[src/rtl/alu_div_seq_pkg.sv]
// Shared definitions for the sequential restoring divider: FSM states,
// default operand width and the divide-by-zero quotient pattern.
package alu_div_seq_pkg;

    typedef enum logic [1:0] {
        S_IDLE = 2'd0,
        S_RUN  = 2'd1,
        S_FIX  = 2'd2,
        S_DONE = 2'd3
    } div_state_e;

    localparam int DIV_DEFAULT_WIDTH = 32;
    localparam int DIV_MAX_WIDTH     = 64;

    // All-ones quotient for a zero divisor; users slice it to their WIDTH.
    localparam logic [DIV_MAX_WIDTH-1:0] DIV_DBZ_QUOTIENT_ALL = '1;

endpackage

[src/rtl/alu_div_step.sv]
// One restoring-division iteration: shift {A,Q} left, trial-subtract the
// divisor magnitude, keep the difference only when it is non-negative.
module alu_div_step #(
    parameter int WIDTH = 32
) (
    input  logic [WIDTH:0]   a,
    input  logic [WIDTH-1:0] q,
    input  logic [WIDTH-1:0] d,
    output logic [WIDTH:0]   a_next,
    output logic [WIDTH-1:0] q_next
);

    logic [WIDTH+1:0] shifted;
    logic [WIDTH+1:0] trial;

    // One spare bit above A makes the borrow visible as the trial's MSB.
    assign shifted = {a, q[WIDTH-1]};
    assign trial   = shifted - {2'b00, d};

    always_comb begin
        a_next = trial[WIDTH+1] ? shifted[WIDTH:0] : trial[WIDTH:0];
        q_next = {q[WIDTH-2:0], ~trial[WIDTH+1]};
    end

endmodule

[src/rtl/alu_div_seq.sv]
// Multi-cycle signed/unsigned restoring divider with start/done handshake.
// Handshake: start is sampled only in IDLE; busy marks the op in flight;
// done pulses one cycle when quotient/remainder/result are valid.
module alu_div_seq
    import alu_div_seq_pkg::*;
#(
    parameter int WIDTH = DIV_DEFAULT_WIDTH
) (
    input  logic               clk,
    input  logic               rst_n,
    input  logic               start,
    input  logic               signed_mode,
    input  logic [WIDTH-1:0]   dividend,
    input  logic [WIDTH-1:0]   divisor,
    output logic               busy,
    output logic               done,
    output logic               div_by_zero,
    output logic [WIDTH-1:0]   quotient,
    output logic [WIDTH-1:0]   remainder,
    output logic [2*WIDTH-1:0] result,
    output logic [1:0]         dbg_state
);

    localparam int               CNT_W     = $clog2(WIDTH) + 1;
    localparam logic [CNT_W-1:0] LAST_STEP = CNT_W'(WIDTH - 1);

    div_state_e       state;
    logic [CNT_W-1:0] cnt;
    logic [WIDTH:0]   acc;
    logic [WIDTH-1:0] q;
    logic [WIDTH-1:0] dvs_abs;
    logic [WIDTH-1:0] dvd_raw;
    logic             neg_q;
    logic             neg_r;
    logic             dbz;

    logic             dividend_neg;
    logic             divisor_neg;
    logic [WIDTH-1:0] dividend_abs;
    logic [WIDTH-1:0] divisor_abs;
    logic [WIDTH:0]   acc_next;
    logic [WIDTH-1:0] q_next;

    always_comb begin
        dividend_neg = signed_mode & dividend[WIDTH-1];
        divisor_neg  = signed_mode & divisor[WIDTH-1];
        dividend_abs = dividend_neg ? -dividend : dividend;
        divisor_abs  = divisor_neg  ? -divisor  : divisor;
    end

    alu_div_step #(.WIDTH(WIDTH)) u_step (
        .a      (acc),
        .q      (q),
        .d      (dvs_abs),
        .a_next (acc_next),
        .q_next (q_next)
    );

    // Outputs are registered from the current state, so each lands one edge
    // after its state is entered; a zero divisor passes through FIX to take
    // the same path to DONE without any RUN steps.
    always_ff @(posedge clk or negedge rst_n) begin
        if (!rst_n) begin
            state       <= S_IDLE;
            cnt         <= '0;
            acc         <= '0;
            q           <= '0;
            dvs_abs     <= '0;
            dvd_raw     <= '0;
            neg_q       <= 1'b0;
            neg_r       <= 1'b0;
            dbz         <= 1'b0;
            busy        <= 1'b0;
            done        <= 1'b0;
            div_by_zero <= 1'b0;
            quotient    <= '0;
            remainder   <= '0;
        end else begin
            case (state)
                S_IDLE: begin
                    busy <= 1'b0;
                    done <= 1'b0;
                    if (start) begin
                        acc         <= '0;
                        q           <= dividend_abs;
                        dvs_abs     <= divisor_abs;
                        dvd_raw     <= dividend;
                        neg_q       <= dividend_neg ^ divisor_neg;
                        neg_r       <= dividend_neg;
                        dbz         <= (divisor == '0);
                        div_by_zero <= 1'b0;
                        cnt         <= '0;
                        state       <= (divisor == '0) ? S_FIX : S_RUN;
                    end
                end
                S_RUN: begin
                    busy <= 1'b1;
                    acc  <= acc_next;
                    q    <= q_next;
                    cnt  <= cnt + 1'b1;
                    if (cnt == LAST_STEP) begin
                        state <= S_FIX;
                    end
                end
                S_FIX: begin
                    busy <= 1'b1;
                    if (dbz) begin
                        quotient  <= DIV_DBZ_QUOTIENT_ALL[WIDTH-1:0];
                        remainder <= dvd_raw;
                    end else begin
                        quotient  <= neg_q ? -q : q;
                        remainder <= neg_r ? -acc[WIDTH-1:0] : acc[WIDTH-1:0];
                    end
                    state <= S_DONE;
                end
                S_DONE: begin
                    busy        <= 1'b0;
                    done        <= 1'b1;
                    div_by_zero <= dbz;
                    state       <= S_IDLE;
                end
                default: state <= S_IDLE;
            endcase
        end
    end

    assign result    = {remainder, quotient};
    assign dbg_state = state;

endmodule

[config.mk]
export PLATFORM = asap7
export DESIGN_NAME = alu_div_seq
export DESIGN_NICKNAME = d
export VERILOG_FILES = /design/src/rtl/alu_div_seq_pkg.sv /design/src/rtl/alu_div_step.sv /design/src/rtl/alu_div_seq.sv
export SDC_FILE = /design/constraint.sdc
export NUM_CORES = 1
export LEC_CHECK = 0
export ABC_AREA = 1
export BUFFER_PORTS_ARGS = -buffer_cell BUFx4_ASAP7_75t_R
export CORE_MARGIN = 2
export CORE_UTILIZATION = 67
export CORNER = TC
export CTS_BUF_LIST = BUFx8_ASAP7_75t_R
export CTS_CLUSTER_DIAMETER = 25
export DETAILED_ROUTE_END_ITERATION = 8
export PLACE_DENSITY = 0.95
export SLEW_MARGIN = 5
export SYNTH_ARGS = -nofsm -noshare
export SYNTH_HDL_FRONTEND = slang
export SYNTH_HIERARCHICAL = 1
export SYNTH_MINIMUM_KEEP_SIZE = 0
export SYNTH_SLANG_ARGS = --single-unit
[constraint.sdc]
# times in ps, capacitances in fF
create_clock -name clk -period 1120 [get_ports clk]
set_input_delay 56 -clock clk [delete_from_list [all_inputs] [get_ports clk]]
set_output_delay 56 -clock clk [all_outputs]
set_load 2 [all_outputs]
==> results of run 1 <==
synth_stat cells (19+ instances only):
library cell	n	share of area [%]
INVx1_ASAP7_75t_R	309	5.0
NOR2x1_ASAP7_75t_R	300	9.7
NAND2x1_ASAP7_75t_R	224	7.2
DFFASRHQNx1_ASAP7_75t_R	207	29
AOI21x1_ASAP7_75t_R	191	8.2
OAI21x1_ASAP7_75t_R	191	8.2
AO21x1_ASAP7_75t_R	189	6.1
BUFx2_ASAP7_75t_R	160	4.3
XOR2x2_ASAP7_75t_R	71	4.2
AND2x2_ASAP7_75t_R	52	1.7
XNOR2x2_ASAP7_75t_R	42	2.5
AO32x1_ASAP7_75t_R	39	1.7
OA21x2_ASAP7_75t_R	34	1.3
AND3x1_ASAP7_75t_R	30	0.97
NAND3x1_ASAP7_75t_R	30	1.8
INVx2_ASAP7_75t_R	26	0.56
BUFx3_ASAP7_75t_R	19	0.61
OAI22x1_ASAP7_75t_R	19	1.0
registers in the layout (all words and copies together), names as in the netlist, 2 cells and up:
signal     flops
quotient      32
dvs_abs       32
q             32
dbg_state      2
cnt            6
remainder     32
dvd_raw       32
acc           33
stage by stage:
stage,instance area (µm²),cells
floorplan,279,2462
global route,296,2675
CTS,296,2674
detailed placement,290,2629
finish,296,2675
global placement,290,2629
cell families (layout without fill, tap and decap cells):
family | count (synthesis) | count (layout)
AO/OA/AOI/OAI | 687 | 687
XOR/XNOR | 116 | 116
adder cells (fa/ha/maj) | 3 | 3
buffers and inverters | 528 | 595
flip-flops | 207 | 207
other | 1 | 207
AND/OR/NAND/NOR | 714 | 714
report_power, final:
part	switching (mW)	leakage, nW	internal [mW]
Clock	0.0799	7.27	0.0873
Combinational	0.0307	239	0.0176
Sequential	0	34.6	0.146
Total	0.111	281	0.251
worst max-delay path, stage by stage (launching register included):
cell                     delay (ps)
DFFASRHQNx1_ASAP7_75t_R          54
BUFx3_ASAP7_75t_R                51
INVx2_ASAP7_75t_R                61
AND3x1_ASAP7_75t_R               63
INVx1_ASAP7_75t_R               132
AOI21x1_ASAP7_75t_R              35
AOI22x1_ASAP7_75t_R              25
area by class of cell:
type	instances	area, µm²	share of cell area (%)
Tie cell	207	9.05	3.06
Tap cell	146	4.26	1.44
Clock inverter	16	0.802	0.271
Inverter	340	15.5	5.22
Clock buffer	28	4.90	1.65
Sequential cell	207	78.5	26.5
Timing Repair Buffer	211	21.4	7.23
Multi-Input combinational cell	1520	162	54.6
per-layer routing:
metal  track usage [%]  up-vias
M1                   -     7468
M6                   0        2
M7              0.0576        -
M3                25.3     1957
M2                30.4    10800
M4                4.34      170
M5                1.74        5
worst paths after layout:
check / from / end / slack [ps] / cells after the start
setup reg to reg: dbg_state[1] / quotient[20] / 636 / 6
hold reg to reg: remainder[19] / remainder[19] / 58 / 1
max in group asynchronous: rst_n / q[0] / 898 / 3
setup / recovery: dbg_state[1] / quotient[20] / 636 / 6
hold / removal: rst_n / quotient[23] / -6 / 2
min in group clk: dividend[1] / dvd_raw[1] / 5 / 2
==> run_summary.xml, run 1 <==
<?xml version="1.0" encoding="UTF-8"?>
<metrics>
  <group name="timing">
    <metric name="final.setup.tns" unit="ps">0</metric>
    <metric name="final_critical_path_setup_slack" unit="ps">636</metric>
    <metric name="tmin_final" unit="ps">484</metric>
    <metric name="slew_violations" unit="">0</metric>
    <metric name="fin_hold_ws" unit="ps">-6.05</metric>
    <metric name="tightest_slew" unit="ps">293</metric>
    <metric name="post-route-period-util" unit="%">43.2</metric>
    <metric name="slew_headroom" unit="%">8.45</metric>
    <metric name="fin_worst_skew" unit="ps">5.86</metric>
    <metric name="fmaxAchievable" unit="GHz">2.07</metric>
    <metric name="grt_setup_unrepaired" unit="">no</metric>
    <metric name="setup_viol" unit="">0</metric>
    <metric name="finalHoldViolations" unit="">3</metric>
  </group>
  <group name="drt">
    <metric name="detail_route.first_pass.iterations" unit="">4</metric>
    <metric name="wirelength" unit="mm">6.32</metric>
    <metric name="highest_layer" unit="">M7</metric>
    <metric name="drt-wirelength-per-cell" unit="µm">2.36</metric>
    <metric name="final_antenna_net_count" unit="">0</metric>
    <metric name="m3_wirelength" unit="mm">3.01</metric>
    <metric name="wl_m4" unit="mm">1.13</metric>
    <metric name="initialDrtViolationCount" unit="">468</metric>
    <metric name="wl_m2" unit="mm">2.06</metric>
    <metric name="detail_route.drc_violations" unit="">0</metric>
    <metric name="viasPerCell" unit="">7.62</metric>
    <metric name="vias" unit="">20400</metric>
  </group>
  <group name="run_status">
    <metric name="result_of_the_run" unit="">complete, but fails checks</metric>
    <metric name="failed_checks" unit="">hold timing</metric>
  </group>
  <group name="cts">
    <metric name="cts.hold.buffers_added" unit="">1</metric>
    <metric name="cts-root-to-sink-buffers" unit="">3</metric>
    <metric name="clock_transition_at_the_registers_of_the_reported_paths" unit="ps">15</metric>
    <metric name="cts_num_sinks" unit="">207</metric>
    <metric name="clk-insertion-delay-late" unit="ps">84</metric>
    <metric name="cts-buffers-inserted" unit="">25</metric>
    <metric name="clockRootBuffer" unit="">BUFx8_ASAP7_75t_R</metric>
    <metric name="post_cts.repair.setup_buffers" unit="">0</metric>
    <metric name="post_cts_resize_count" unit="">0</metric>
    <metric name="htreeDepth" unit="">1</metric>
    <metric name="tritoncts" unit="">built</metric>
  </group>
  <group name="logic_synthesis">
    <metric name="synth_area_per_cell" unit="µm²">0.120</metric>
    <metric name="synth.yosys.seq_area_share" unit="%">29.0</metric>
    <metric name="syn-instance-count" unit="">2256</metric>
    <metric name="simple_gate_portion_of_the_synthesized_area" unit="%">24.9</metric>
    <metric name="synth.cell_area" unit="µm²">270</metric>
    <metric name="ys_warn_count" unit="">33</metric>
    <metric name="synth_async_sr_flop_share" unit="%">100</metric>
    <metric name="synth_top_flop_cell" unit="">DFFASRHQNx1_ASAP7_75t_R</metric>
    <metric name="area_share_of_fa_ha_maj_cells_after_synthesis" unit="%">0.173</metric>
    <metric name="yosys.area_share.xor_xnor" unit="%">6.90</metric>
    <metric name="complex_gate_fraction_of_the_synthesized_area" unit="%">27.9</metric>
    <metric name="yosys_register_bits" unit="">207</metric>
    <metric name="yosys.cell_types.count" unit="">44</metric>
    <metric name="synth_comb_area_leader" unit="">compound AO/OA/AOI/OAI gates</metric>
  </group>
  <group name="worst_setup_path">
    <metric name="arrival" unit="ps">541</metric>
    <metric name="cp_max_fo" unit="">44</metric>
    <metric name="critical_path_class" unit="">reg -&gt; reg</metric>
    <metric name="critical_path.endpoint_type" unit="">flip-flop</metric>
    <metric name="worstPathRequired" unit="ps">1176</metric>
    <metric name="crit_path_start_kind" unit="">flip-flop</metric>
  </group>
  <group name="pwr">
    <metric name="power_density" unit="mW/mm²">1220</metric>
    <metric name="power.leakage" unit="nW">281</metric>
    <metric name="post-layout-total-power" unit="mW">0.361</metric>
    <metric name="vdd_ir_drop_max" unit="V">0.000973</metric>
  </group>
  <group name="global_routing">
    <metric name="first_global_vias" unit="">18400</metric>
    <metric name="combined_global_route_utilization_of_all_metal_layers" unit="%">12.7</metric>
    <metric name="grt_pass1_wl" unit="mm">9.79</metric>
    <metric name="maximum_number_of_pins_on_one_net_before_global_route_repair" unit="">119</metric>
    <metric name="global_route.overflow_total" unit="">0</metric>
  </group>
  <group name="hold_path">
    <metric name="hold_path_class" unit="">in -&gt; async</metric>
  </group>
  <group name="placement">
    <metric name="dp_worst_setup_slack" unit="ps">641</metric>
    <metric name="numPortBuffers" unit="">200</metric>
    <metric name="gp_routability_congestion" unit="">0.635</metric>
    <metric name="final_hpwl_dp" unit="mm">5.08</metric>
  </group>
  <group name="floorplan">
    <metric name="core_area" unit="µm²">395</metric>
    <metric name="row_count" unit="">73</metric>
    <metric name="design.die.area" unit="µm²">580</metric>
    <metric name="dieWidth" unit="µm">24.1</metric>
    <metric name="floorplan.initialDensity" unit="%">68.5</metric>
    <metric name="io_pins" unit="">201</metric>
    <metric name="die-height" unit="µm">24.1</metric>
  </group>
  <group name="finish">
    <metric name="layout.cells.most_common" unit="">INVx1_ASAP7_75t_R</metric>
    <metric name="insertedDiodeCount" unit="">0</metric>
    <metric name="num-nets-final" unit="">2581</metric>
    <metric name="layout_common_cells" unit="">INVx1_ASAP7_75t_R (317), NOR2x1_ASAP7_75t_R (300), NAND2x1_ASAP7_75t_R (224)</metric>
    <metric name="postLayoutCoreUtil" unit="%">75.0</metric>
    <metric name="area_delta_synth_final" unit="%">9.52</metric>
    <metric name="filler_cell_count" unit="">1854</metric>
    <metric name="final_layout_size_suffix_gt1_share" unit="%">20.8</metric>
  </group>
  <group name="job">
    <metric name="drv_cap" unit="">0</metric>
  </group>
</metrics>
Note: power is estimated with default switching activity, not from simulation.
==> inputs of run 2 (changes only) <==
CORE_UTILIZATION = 56   (was 67)
PLACE_DENSITY = 0.87   (was 0.95)
clock period = 425 ps   (was 1120 ps; I/O delays follow)
==> run 2 against run 1 <==
  * The run now ends clean
  * Critical endpoint is now acc[3]
  * Global-route usage is 0.87 points lower
  * Maximum frequency is 17% higher
  * Via count is 5.4% higher
  * Sequential power grew to 2.6 times the previous value
  * Register-to-register slack worse by 620 ps
  * Critical path depth is 7 higher
  * Design area is 6.6% higher
==> run_summary.xml, run 2 (same netlist as run 1, synthesis figures left out) <==
<?xml version="1.0" encoding="UTF-8"?>
<metrics>
  <group name="placement">
    <metric name="dp.cells" unit="">2718</metric>
    <metric name="placed_cell_area" unit="µm²">298</metric>
    <metric name="numPortBuffers" unit="">200</metric>
    <metric name="gp_routability_congestion" unit="">0.615</metric>
    <metric name="final_hpwl_dp" unit="mm">5.29</metric>
  </group>
  <group name="timing">
    <metric name="slew_headroom" unit="%">44.9</metric>
    <metric name="fin_worst_skew" unit="ps">5.43</metric>
    <metric name="finalHoldViolations" unit="">0</metric>
    <metric name="fmaxAchievable" unit="GHz">2.42</metric>
    <metric name="tmin_final" unit="ps">413</metric>
    <metric name="setup_viol" unit="">0</metric>
    <metric name="fin_hold_ws" unit="ps">3.08</metric>
    <metric name="slew_violations" unit="">0</metric>
    <metric name="post-route-period-util" unit="%">97.1</metric>
    <metric name="grt_setup_unrepaired" unit="">no</metric>
    <metric name="tightest_slew" unit="ps">176</metric>
    <metric name="final.setup.tns" unit="ps">0</metric>
  </group>
  <group name="finish">
    <metric name="post-route-cell-area" unit="µm²">316</metric>
    <metric name="regMostFlops" unit="">acc</metric>
    <metric name="multiInputGateArea" unit="µm²">162</metric>
    <metric name="final_layout_size_suffix_gt1_share" unit="%">27.7</metric>
    <metric name="num-nets-final" unit="">2795</metric>
    <metric name="layout_common_cells" unit="">INVx1_ASAP7_75t_R (300), NOR2x1_ASAP7_75t_R (300), NAND2x1_ASAP7_75t_R (224)</metric>
    <metric name="largest_register_ff_count" unit="">33</metric>
    <metric name="area_delta_synth_final" unit="%">16.7</metric>
    <metric name="seqCellArea" unit="µm²">78.5</metric>
    <metric name="filler_cell_count" unit="">2174</metric>
    <metric name="insertedDiodeCount" unit="">0</metric>
    <metric name="final_standard_cell_count_with_taps_included_and_fillers_excluded" unit="">2904</metric>
  </group>
  <group name="global_routing">
    <metric name="first_global_vias" unit="">19600</metric>
    <metric name="combined_global_route_utilization_of_all_metal_layers" unit="%">11.8</metric>
    <metric name="grt_pass1_wl" unit="mm">10.5</metric>
    <metric name="global_route.overflow_total" unit="">0</metric>
    <metric name="maximum_number_of_pins_on_one_net_before_global_route_repair" unit="">65</metric>
  </group>
  <group name="floorplan">
    <metric name="design.die.area" unit="µm²">675</metric>
    <metric name="core_area" unit="µm²">472</metric>
    <metric name="floorplan.initialDensity" unit="%">57.2</metric>
    <metric name="dieWidth" unit="µm">26.0</metric>
    <metric name="io_pins" unit="">201</metric>
    <metric name="row_count" unit="">80</metric>
    <metric name="die-height" unit="µm">26.0</metric>
  </group>
  <group name="cts">
    <metric name="cts-buffers-inserted" unit="">26</metric>
    <metric name="clockRootBuffer" unit="">BUFx8_ASAP7_75t_R</metric>
    <metric name="cts-root-to-sink-buffers" unit="">3</metric>
    <metric name="clock_transition_at_the_registers_of_the_reported_paths" unit="ps">16</metric>
    <metric name="cts_num_sinks" unit="">207</metric>
    <metric name="clk-insertion-delay-late" unit="ps">84</metric>
    <metric name="tritoncts" unit="">built</metric>
    <metric name="htreeDepth" unit="">1</metric>
  </group>
  <group name="worst_setup_path">
    <metric name="crit_path_start_kind" unit="">flip-flop</metric>
    <metric name="cp_max_fo" unit="">19</metric>
    <metric name="slowest_stage" unit="">DFFASRHQNx1_ASAP7_75t_R</metric>
    <metric name="worst-path-buf-inv" unit="">3</metric>
    <metric name="critical_path.endpoint_type" unit="">flip-flop</metric>
    <metric name="arrival" unit="ps">477</metric>
    <metric name="crit_family" unit="">simple AND/OR/NAND/NOR gates</metric>
    <metric name="max_stage_delay" unit="ps">60</metric>
    <metric name="path_cells" unit="">INVx1 -&gt; XOR2x2 -&gt; NOR2x1 -&gt; NAND2x1 -&gt; INVx2 -&gt; AND2x2 -&gt; AOI21x1 -&gt; OAI21x1 -&gt; NAND2x2 -&gt; BUFx6f -&gt; AOI21x1 -&gt; NOR2x1 -&gt; AO32x1</metric>
    <metric name="critical_path_class" unit="">reg -&gt; reg</metric>
    <metric name="worstPathRequired" unit="ps">489</metric>
  </group>
  <group name="run_status">
    <metric name="result_of_the_run" unit="">completed</metric>
  </group>
  <group name="drt">
    <metric name="wirelength" unit="mm">6.81</metric>
    <metric name="vias" unit="">21500</metric>
    <metric name="drt-wirelength-per-cell" unit="µm">2.34</metric>
    <metric name="detail_route.first_pass.iterations" unit="">6</metric>
    <metric name="viasPerCell" unit="">7.40</metric>
    <metric name="final_antenna_net_count" unit="">0</metric>
    <metric name="initialDrtViolationCount" unit="">497</metric>
    <metric name="detail_route.drc_violations" unit="">0</metric>
  </group>
  <group name="job">
    <metric name="drv_cap" unit="">0</metric>
  </group>
  <group name="pwr">
    <metric name="vdd_ir_drop_max" unit="V">0.00330</metric>
    <metric name="power.leakage" unit="nW">313</metric>
    <metric name="power_density" unit="mW/mm²">3300</metric>
  </group>
  <group name="hold_path">
    <metric name="hold_path_class" unit="">in -&gt; reg</metric>
  </group>
</metrics>
[run 2: what timing repair did]
action,4_1_cts,5_1_grt
setup buffers,0,8
hold buffers,130,2
endpoints found under the hold margin,156,4
setup endpoints to repair,0,28
[run 2: through the flow]
step | setup WS, ps | utilization [%] | power (mW)
floorplan | -3.47 | - | 0.470
global placement | 19.5 | 63.1 | 0.518
detailed placement | 10.8 | 63.1 | 0.519
CTS | 8.65 | 66.6 | 1.04
global route | 0.227 | 66.8 | 1.07
finish | 12.3 | 66.8 | 1.04
[run 2: routing by layer]
layer	wire length (µm)	global-route usage, %	part of all wire (%)	up-vias
M1	-	-	-	7899
M2	2260	28.6	33	11500
M3	3310	23.9	49	1897
M4	1090	3.21	16	163
M5	144	1.79	2.1	2
M6	0	0	0	0
M7	0	0	0	-
[run 2: path summary, 6_finish.rpt]
| check | from | to | slack, ps | cells after the start |
|---|---|---|---|---|
| setup / recovery | acc[13] | acc[3] | 12 | 13 |
| hold / removal | signed_mode | q[31] | 3 | 4 |
| setup reg to reg | acc[13] | acc[3] | 12 | 13 |
| hold reg to reg | dvs_abs[11] | dvs_abs[11] | 58 | 1 |
| max in group asynchronous | rst_n | dvd_raw[23] | 347 | 5 |
| min in group asynchronous | rst_n | quotient[27] | 15 | 5 |
[run 2: worst reg2reg max path: stages (launching register included)]
cell                     delay (ps)
DFFASRHQNx1_ASAP7_75t_R          60
INVx1_ASAP7_75t_R                25
XOR2x2_ASAP7_75t_R               49
NOR2x1_ASAP7_75t_R               24
NAND2x1_ASAP7_75t_R              27
INVx2_ASAP7_75t_R                14
AND2x2_ASAP7_75t_R               24
AOI21x1_ASAP7_75t_R              21
OAI21x1_ASAP7_75t_R              32
NAND2x2_ASAP7_75t_R              20
BUFx6f_ASAP7_75t_R               33
AOI21x1_ASAP7_75t_R              27
NOR2x1_ASAP7_75t_R               13
AO32x1_ASAP7_75t_R               24
[run 2: report_power, final]
part           leakage (nW)  switching [mW]  total [mW]  internal [mW]
Clock                  9.13           0.217       0.508          0.291
Sequential             34.6               0       0.384          0.384
Combinational           269          0.0873       0.149         0.0610
[run 2: final cells by class]
cell class	instances	area share [%]
Multi-Input combinational cell	1520	51.3
Sequential cell	207	24.9
Timing Repair Buffer	424	12.4
Inverter	340	4.95
Tie cell	207	2.87
Clock buffer	36	2.00
Tap cell	160	1.48
Clock inverter	10	0.189
==> inputs of run 3 (changes only) <==
HOLD_SLACK_MARGIN = 10.0   (was unset)
==> run 3 against run 2 <==
  * Routed wire length grew 2.9%
  * Via count grew 1.5%
  * Sequential share of layout area shrank 0.28 points
  * First-iteration DRC count grew 1.2%
  * Combinational power grew 5%
  * Largest cell class unchanged
  * Non-clock buffer count grew 49
==> run_summary.xml, run 3 (same netlist as run 1, synthesis figures left out) <==
<?xml version="1.0" encoding="UTF-8"?>
<metrics>
  <group name="run_status">
    <metric name="result_of_the_run" unit="">completed</metric>
  </group>
  <group name="job">
    <metric name="drv_cap" unit="">0</metric>
  </group>
  <group name="pwr">
    <metric name="switching_share" unit="%">29.5</metric>
    <metric name="power.leakage" unit="nW">317</metric>
    <metric name="post-layout-total-power" unit="mW">1.05</metric>
    <metric name="seq_power_share" unit="%">36.5</metric>
    <metric name="p_comb_share" unit="%">14.9</metric>
    <metric name="power_density" unit="mW/mm²">3300</metric>
    <metric name="power.net_switching" unit="mW">0.311</metric>
    <metric name="internal_power" unit="mW">0.741</metric>
    <metric name="power.clock.fraction" unit="%">48.6</metric>
    <metric name="vdd_ir_drop_max" unit="V">0.00329</metric>
  </group>
  <group name="floorplan">
    <metric name="io_pins" unit="">201</metric>
    <metric name="core_area" unit="µm²">472</metric>
    <metric name="die-height" unit="µm">26.0</metric>
    <metric name="design.die.area" unit="µm²">675</metric>
    <metric name="floorplan.initialDensity" unit="%">57.2</metric>
    <metric name="row_count" unit="">80</metric>
    <metric name="dieWidth" unit="µm">26.0</metric>
  </group>
  <group name="worst_setup_path">
    <metric name="worst-path-buf-inv" unit="">3</metric>
    <metric name="cp_max_fo" unit="">19</metric>
    <metric name="crit_family" unit="">simple AND/OR/NAND/NOR gates</metric>
    <metric name="arrival" unit="ps">477</metric>
    <metric name="max_stage_delay" unit="ps">60</metric>
    <metric name="slowest_stage" unit="">DFFASRHQNx1_ASAP7_75t_R</metric>
    <metric name="path_cells" unit="">INVx1 -&gt; XOR2x2 -&gt; NOR2x1 -&gt; NAND2x1 -&gt; INVx2 -&gt; AND2x2 -&gt; AOI21x1 -&gt; OAI21x1 -&gt; NAND2x2 -&gt; BUFx6f -&gt; AOI21x1 -&gt; NOR2x1 -&gt; AO32x1</metric>
    <metric name="critical_path_class" unit="">reg -&gt; reg</metric>
    <metric name="worstPathRequired" unit="ps">489</metric>
    <metric name="crit_path_start_kind" unit="">flip-flop</metric>
    <metric name="critical_path.endpoint_type" unit="">flip-flop</metric>
  </group>
  <group name="cts">
    <metric name="clk-insertion-delay-late" unit="ps">84</metric>
    <metric name="clockRootBuffer" unit="">BUFx8_ASAP7_75t_R</metric>
    <metric name="htreeDepth" unit="">1</metric>
    <metric name="tritoncts" unit="">built</metric>
    <metric name="cts_num_sinks" unit="">207</metric>
    <metric name="cts-buffers-inserted" unit="">26</metric>
    <metric name="clock_transition_at_the_registers_of_the_reported_paths" unit="ps">16</metric>
    <metric name="cts-root-to-sink-buffers" unit="">3</metric>
  </group>
  <group name="timing">
    <metric name="setup_viol" unit="">0</metric>
    <metric name="tmin_final" unit="ps">413</metric>
    <metric name="fin_hold_ws" unit="ps">12.8</metric>
    <metric name="tightest_slew" unit="ps">167</metric>
    <metric name="finalHoldViolations" unit="">0</metric>
    <metric name="fin_worst_skew" unit="ps">4.93</metric>
    <metric name="slew_violations" unit="">0</metric>
    <metric name="final_critical_path_setup_slack" unit="ps">12.0</metric>
    <metric name="fmaxAchievable" unit="GHz">2.42</metric>
    <metric name="post-route-period-util" unit="%">97.2</metric>
    <metric name="slew_headroom" unit="%">47.7</metric>
  </group>
  <group name="finish">
    <metric name="largest_register_ff_count" unit="">33</metric>
    <metric name="final_layout_size_suffix_gt1_share" unit="%">28.9</metric>
    <metric name="final_standard_cell_count_with_taps_included_and_fillers_excluded" unit="">2953</metric>
    <metric name="insertedDiodeCount" unit="">0</metric>
    <metric name="area_delta_synth_final" unit="%">18.0</metric>
    <metric name="layout_common_cells" unit="">INVx1_ASAP7_75t_R (300), NOR2x1_ASAP7_75t_R (300), NAND2x1_ASAP7_75t_R (224)</metric>
    <metric name="num-nets-final" unit="">2844</metric>
    <metric name="regMostFlops" unit="">acc</metric>
  </group>
  <group name="placement">
    <metric name="dp_worst_setup_slack" unit="ps">10.8</metric>
    <metric name="gp_routability_congestion" unit="">0.615</metric>
    <metric name="final_hpwl_dp" unit="mm">5.29</metric>
    <metric name="dp.cells" unit="">2718</metric>
    <metric name="numPortBuffers" unit="">200</metric>
  </group>
  <group name="drt">
    <metric name="detail_route.first_pass.iterations" unit="">4</metric>
    <metric name="wirelength" unit="mm">7.00</metric>
    <metric name="final_antenna_net_count" unit="">0</metric>
    <metric name="detail_route.drc_violations" unit="">0</metric>
    <metric name="viasPerCell" unit="">7.39</metric>
    <metric name="initialDrtViolationCount" unit="">503</metric>
    <metric name="vias" unit="">21800</metric>
    <metric name="drt-wirelength-per-cell" unit="µm">2.37</metric>
  </group>
  <group name="global_routing">
    <metric name="combined_global_route_utilization_of_all_metal_layers" unit="%">12.2</metric>
    <metric name="maximum_number_of_pins_on_one_net_before_global_route_repair" unit="">65</metric>
    <metric name="first_global_vias" unit="">19900</metric>
    <metric name="global_route.overflow_total" unit="">0</metric>
    <metric name="grt_pass1_wl" unit="mm">10.8</metric>
  </group>
  <group name="hold_path">
    <metric name="hold_path_class" unit="">in -&gt; reg</metric>
  </group>
</metrics>
==> run 3: cell types whose count changed in the layout (fill, tap and decap cells not counted), sizes merged <==
cell / change
BUF: +49
==> run 3: worst register-to-register path: stages, from the launching register on <==
cell	delay, ps
DFFASRHQNx1_ASAP7_75t_R	60
INVx1_ASAP7_75t_R	25
XOR2x2_ASAP7_75t_R	49
NOR2x1_ASAP7_75t_R	24
NAND2x1_ASAP7_75t_R	27
INVx2_ASAP7_75t_R	14
AND2x2_ASAP7_75t_R	24
AOI21x1_ASAP7_75t_R	21
OAI21x1_ASAP7_75t_R	32
NAND2x2_ASAP7_75t_R	21
BUFx6f_ASAP7_75t_R	33
AOI21x1_ASAP7_75t_R	25
NOR2x1_ASAP7_75t_R	14
AO32x1_ASAP7_75t_R	24
==> run 3: layout make-up <==
class	instances	area (µm²)
fillers	2144	153
flip-flops and latches	207	78.5
clock buffers	36	6.30
tie cells	207	9.05
repair buffers	473	42.6
inverters	340	15.6
clock inverters	10	0.598
multi-input cells	1520	162
well taps	160	4.67
==> run 3: power by group through the flow <==
stage	clock, mW	sequential, mW	combinational, mW
2_1_floorplan	0	0.393	0.0768
3_3_place_gp	0	0.393	0.125
3_5_place_dp	0	0.393	0.126
4_1_cts	0.506	0.384	0.152
5_1_grt	0.529	0.383	0.163
6_report	0.511	0.384	0.157
==> run 3: stage by stage <==
stage / instance area [µm²] / util [%] / setup TNS, ps
final: 319 / 67.5 / 0
after floorplan: 279 / - / -28.4
after global placement: 298 / 63.1 / 0
after detailed placement: 298 / 63.1 / 0
after global routing: 319 / 67.5 / -0.617
after CTS: 318 / 67.4 / 0
==> run 3: routing by layer <==
metal | track usage [%] | vias up | wire length [µm]
M4 | 3.49 | 209 | 1130
M1 | - | 7996 | -
M5 | 1.98 | 2 | 173
M6 | 0 | 0 | 2
M2 | 28.6 | 11600 | 2240
M3 | 25.3 | 1981 | 3450
M7 | 0 | - | 0
==> run 3: repair_timing <==
action                                 in CTS  in global routing
setup buffers                               0                  7
hold buffers                              182                  0
endpoints found under the hold margin     158                  0
setup endpoints to repair                   0                 28
==> run 3: final timing paths <==
kind | start | endpoint | slack [ps] | cells after the start
worst min-delay path | dividend[23] | q[23] | 13 | 5
worst max-delay path | acc[13] | acc[3] | 12 | 13
min in group asynchronous | rst_n | dvd_raw[7] | 16 | 5
max in group asynchronous | rst_n | remainder[23] | 348 | 5
worst max register to register | acc[13] | acc[3] | 12 | 13
worst min register to register | dvs_abs[11] | dvs_abs[11] | 57 | 1
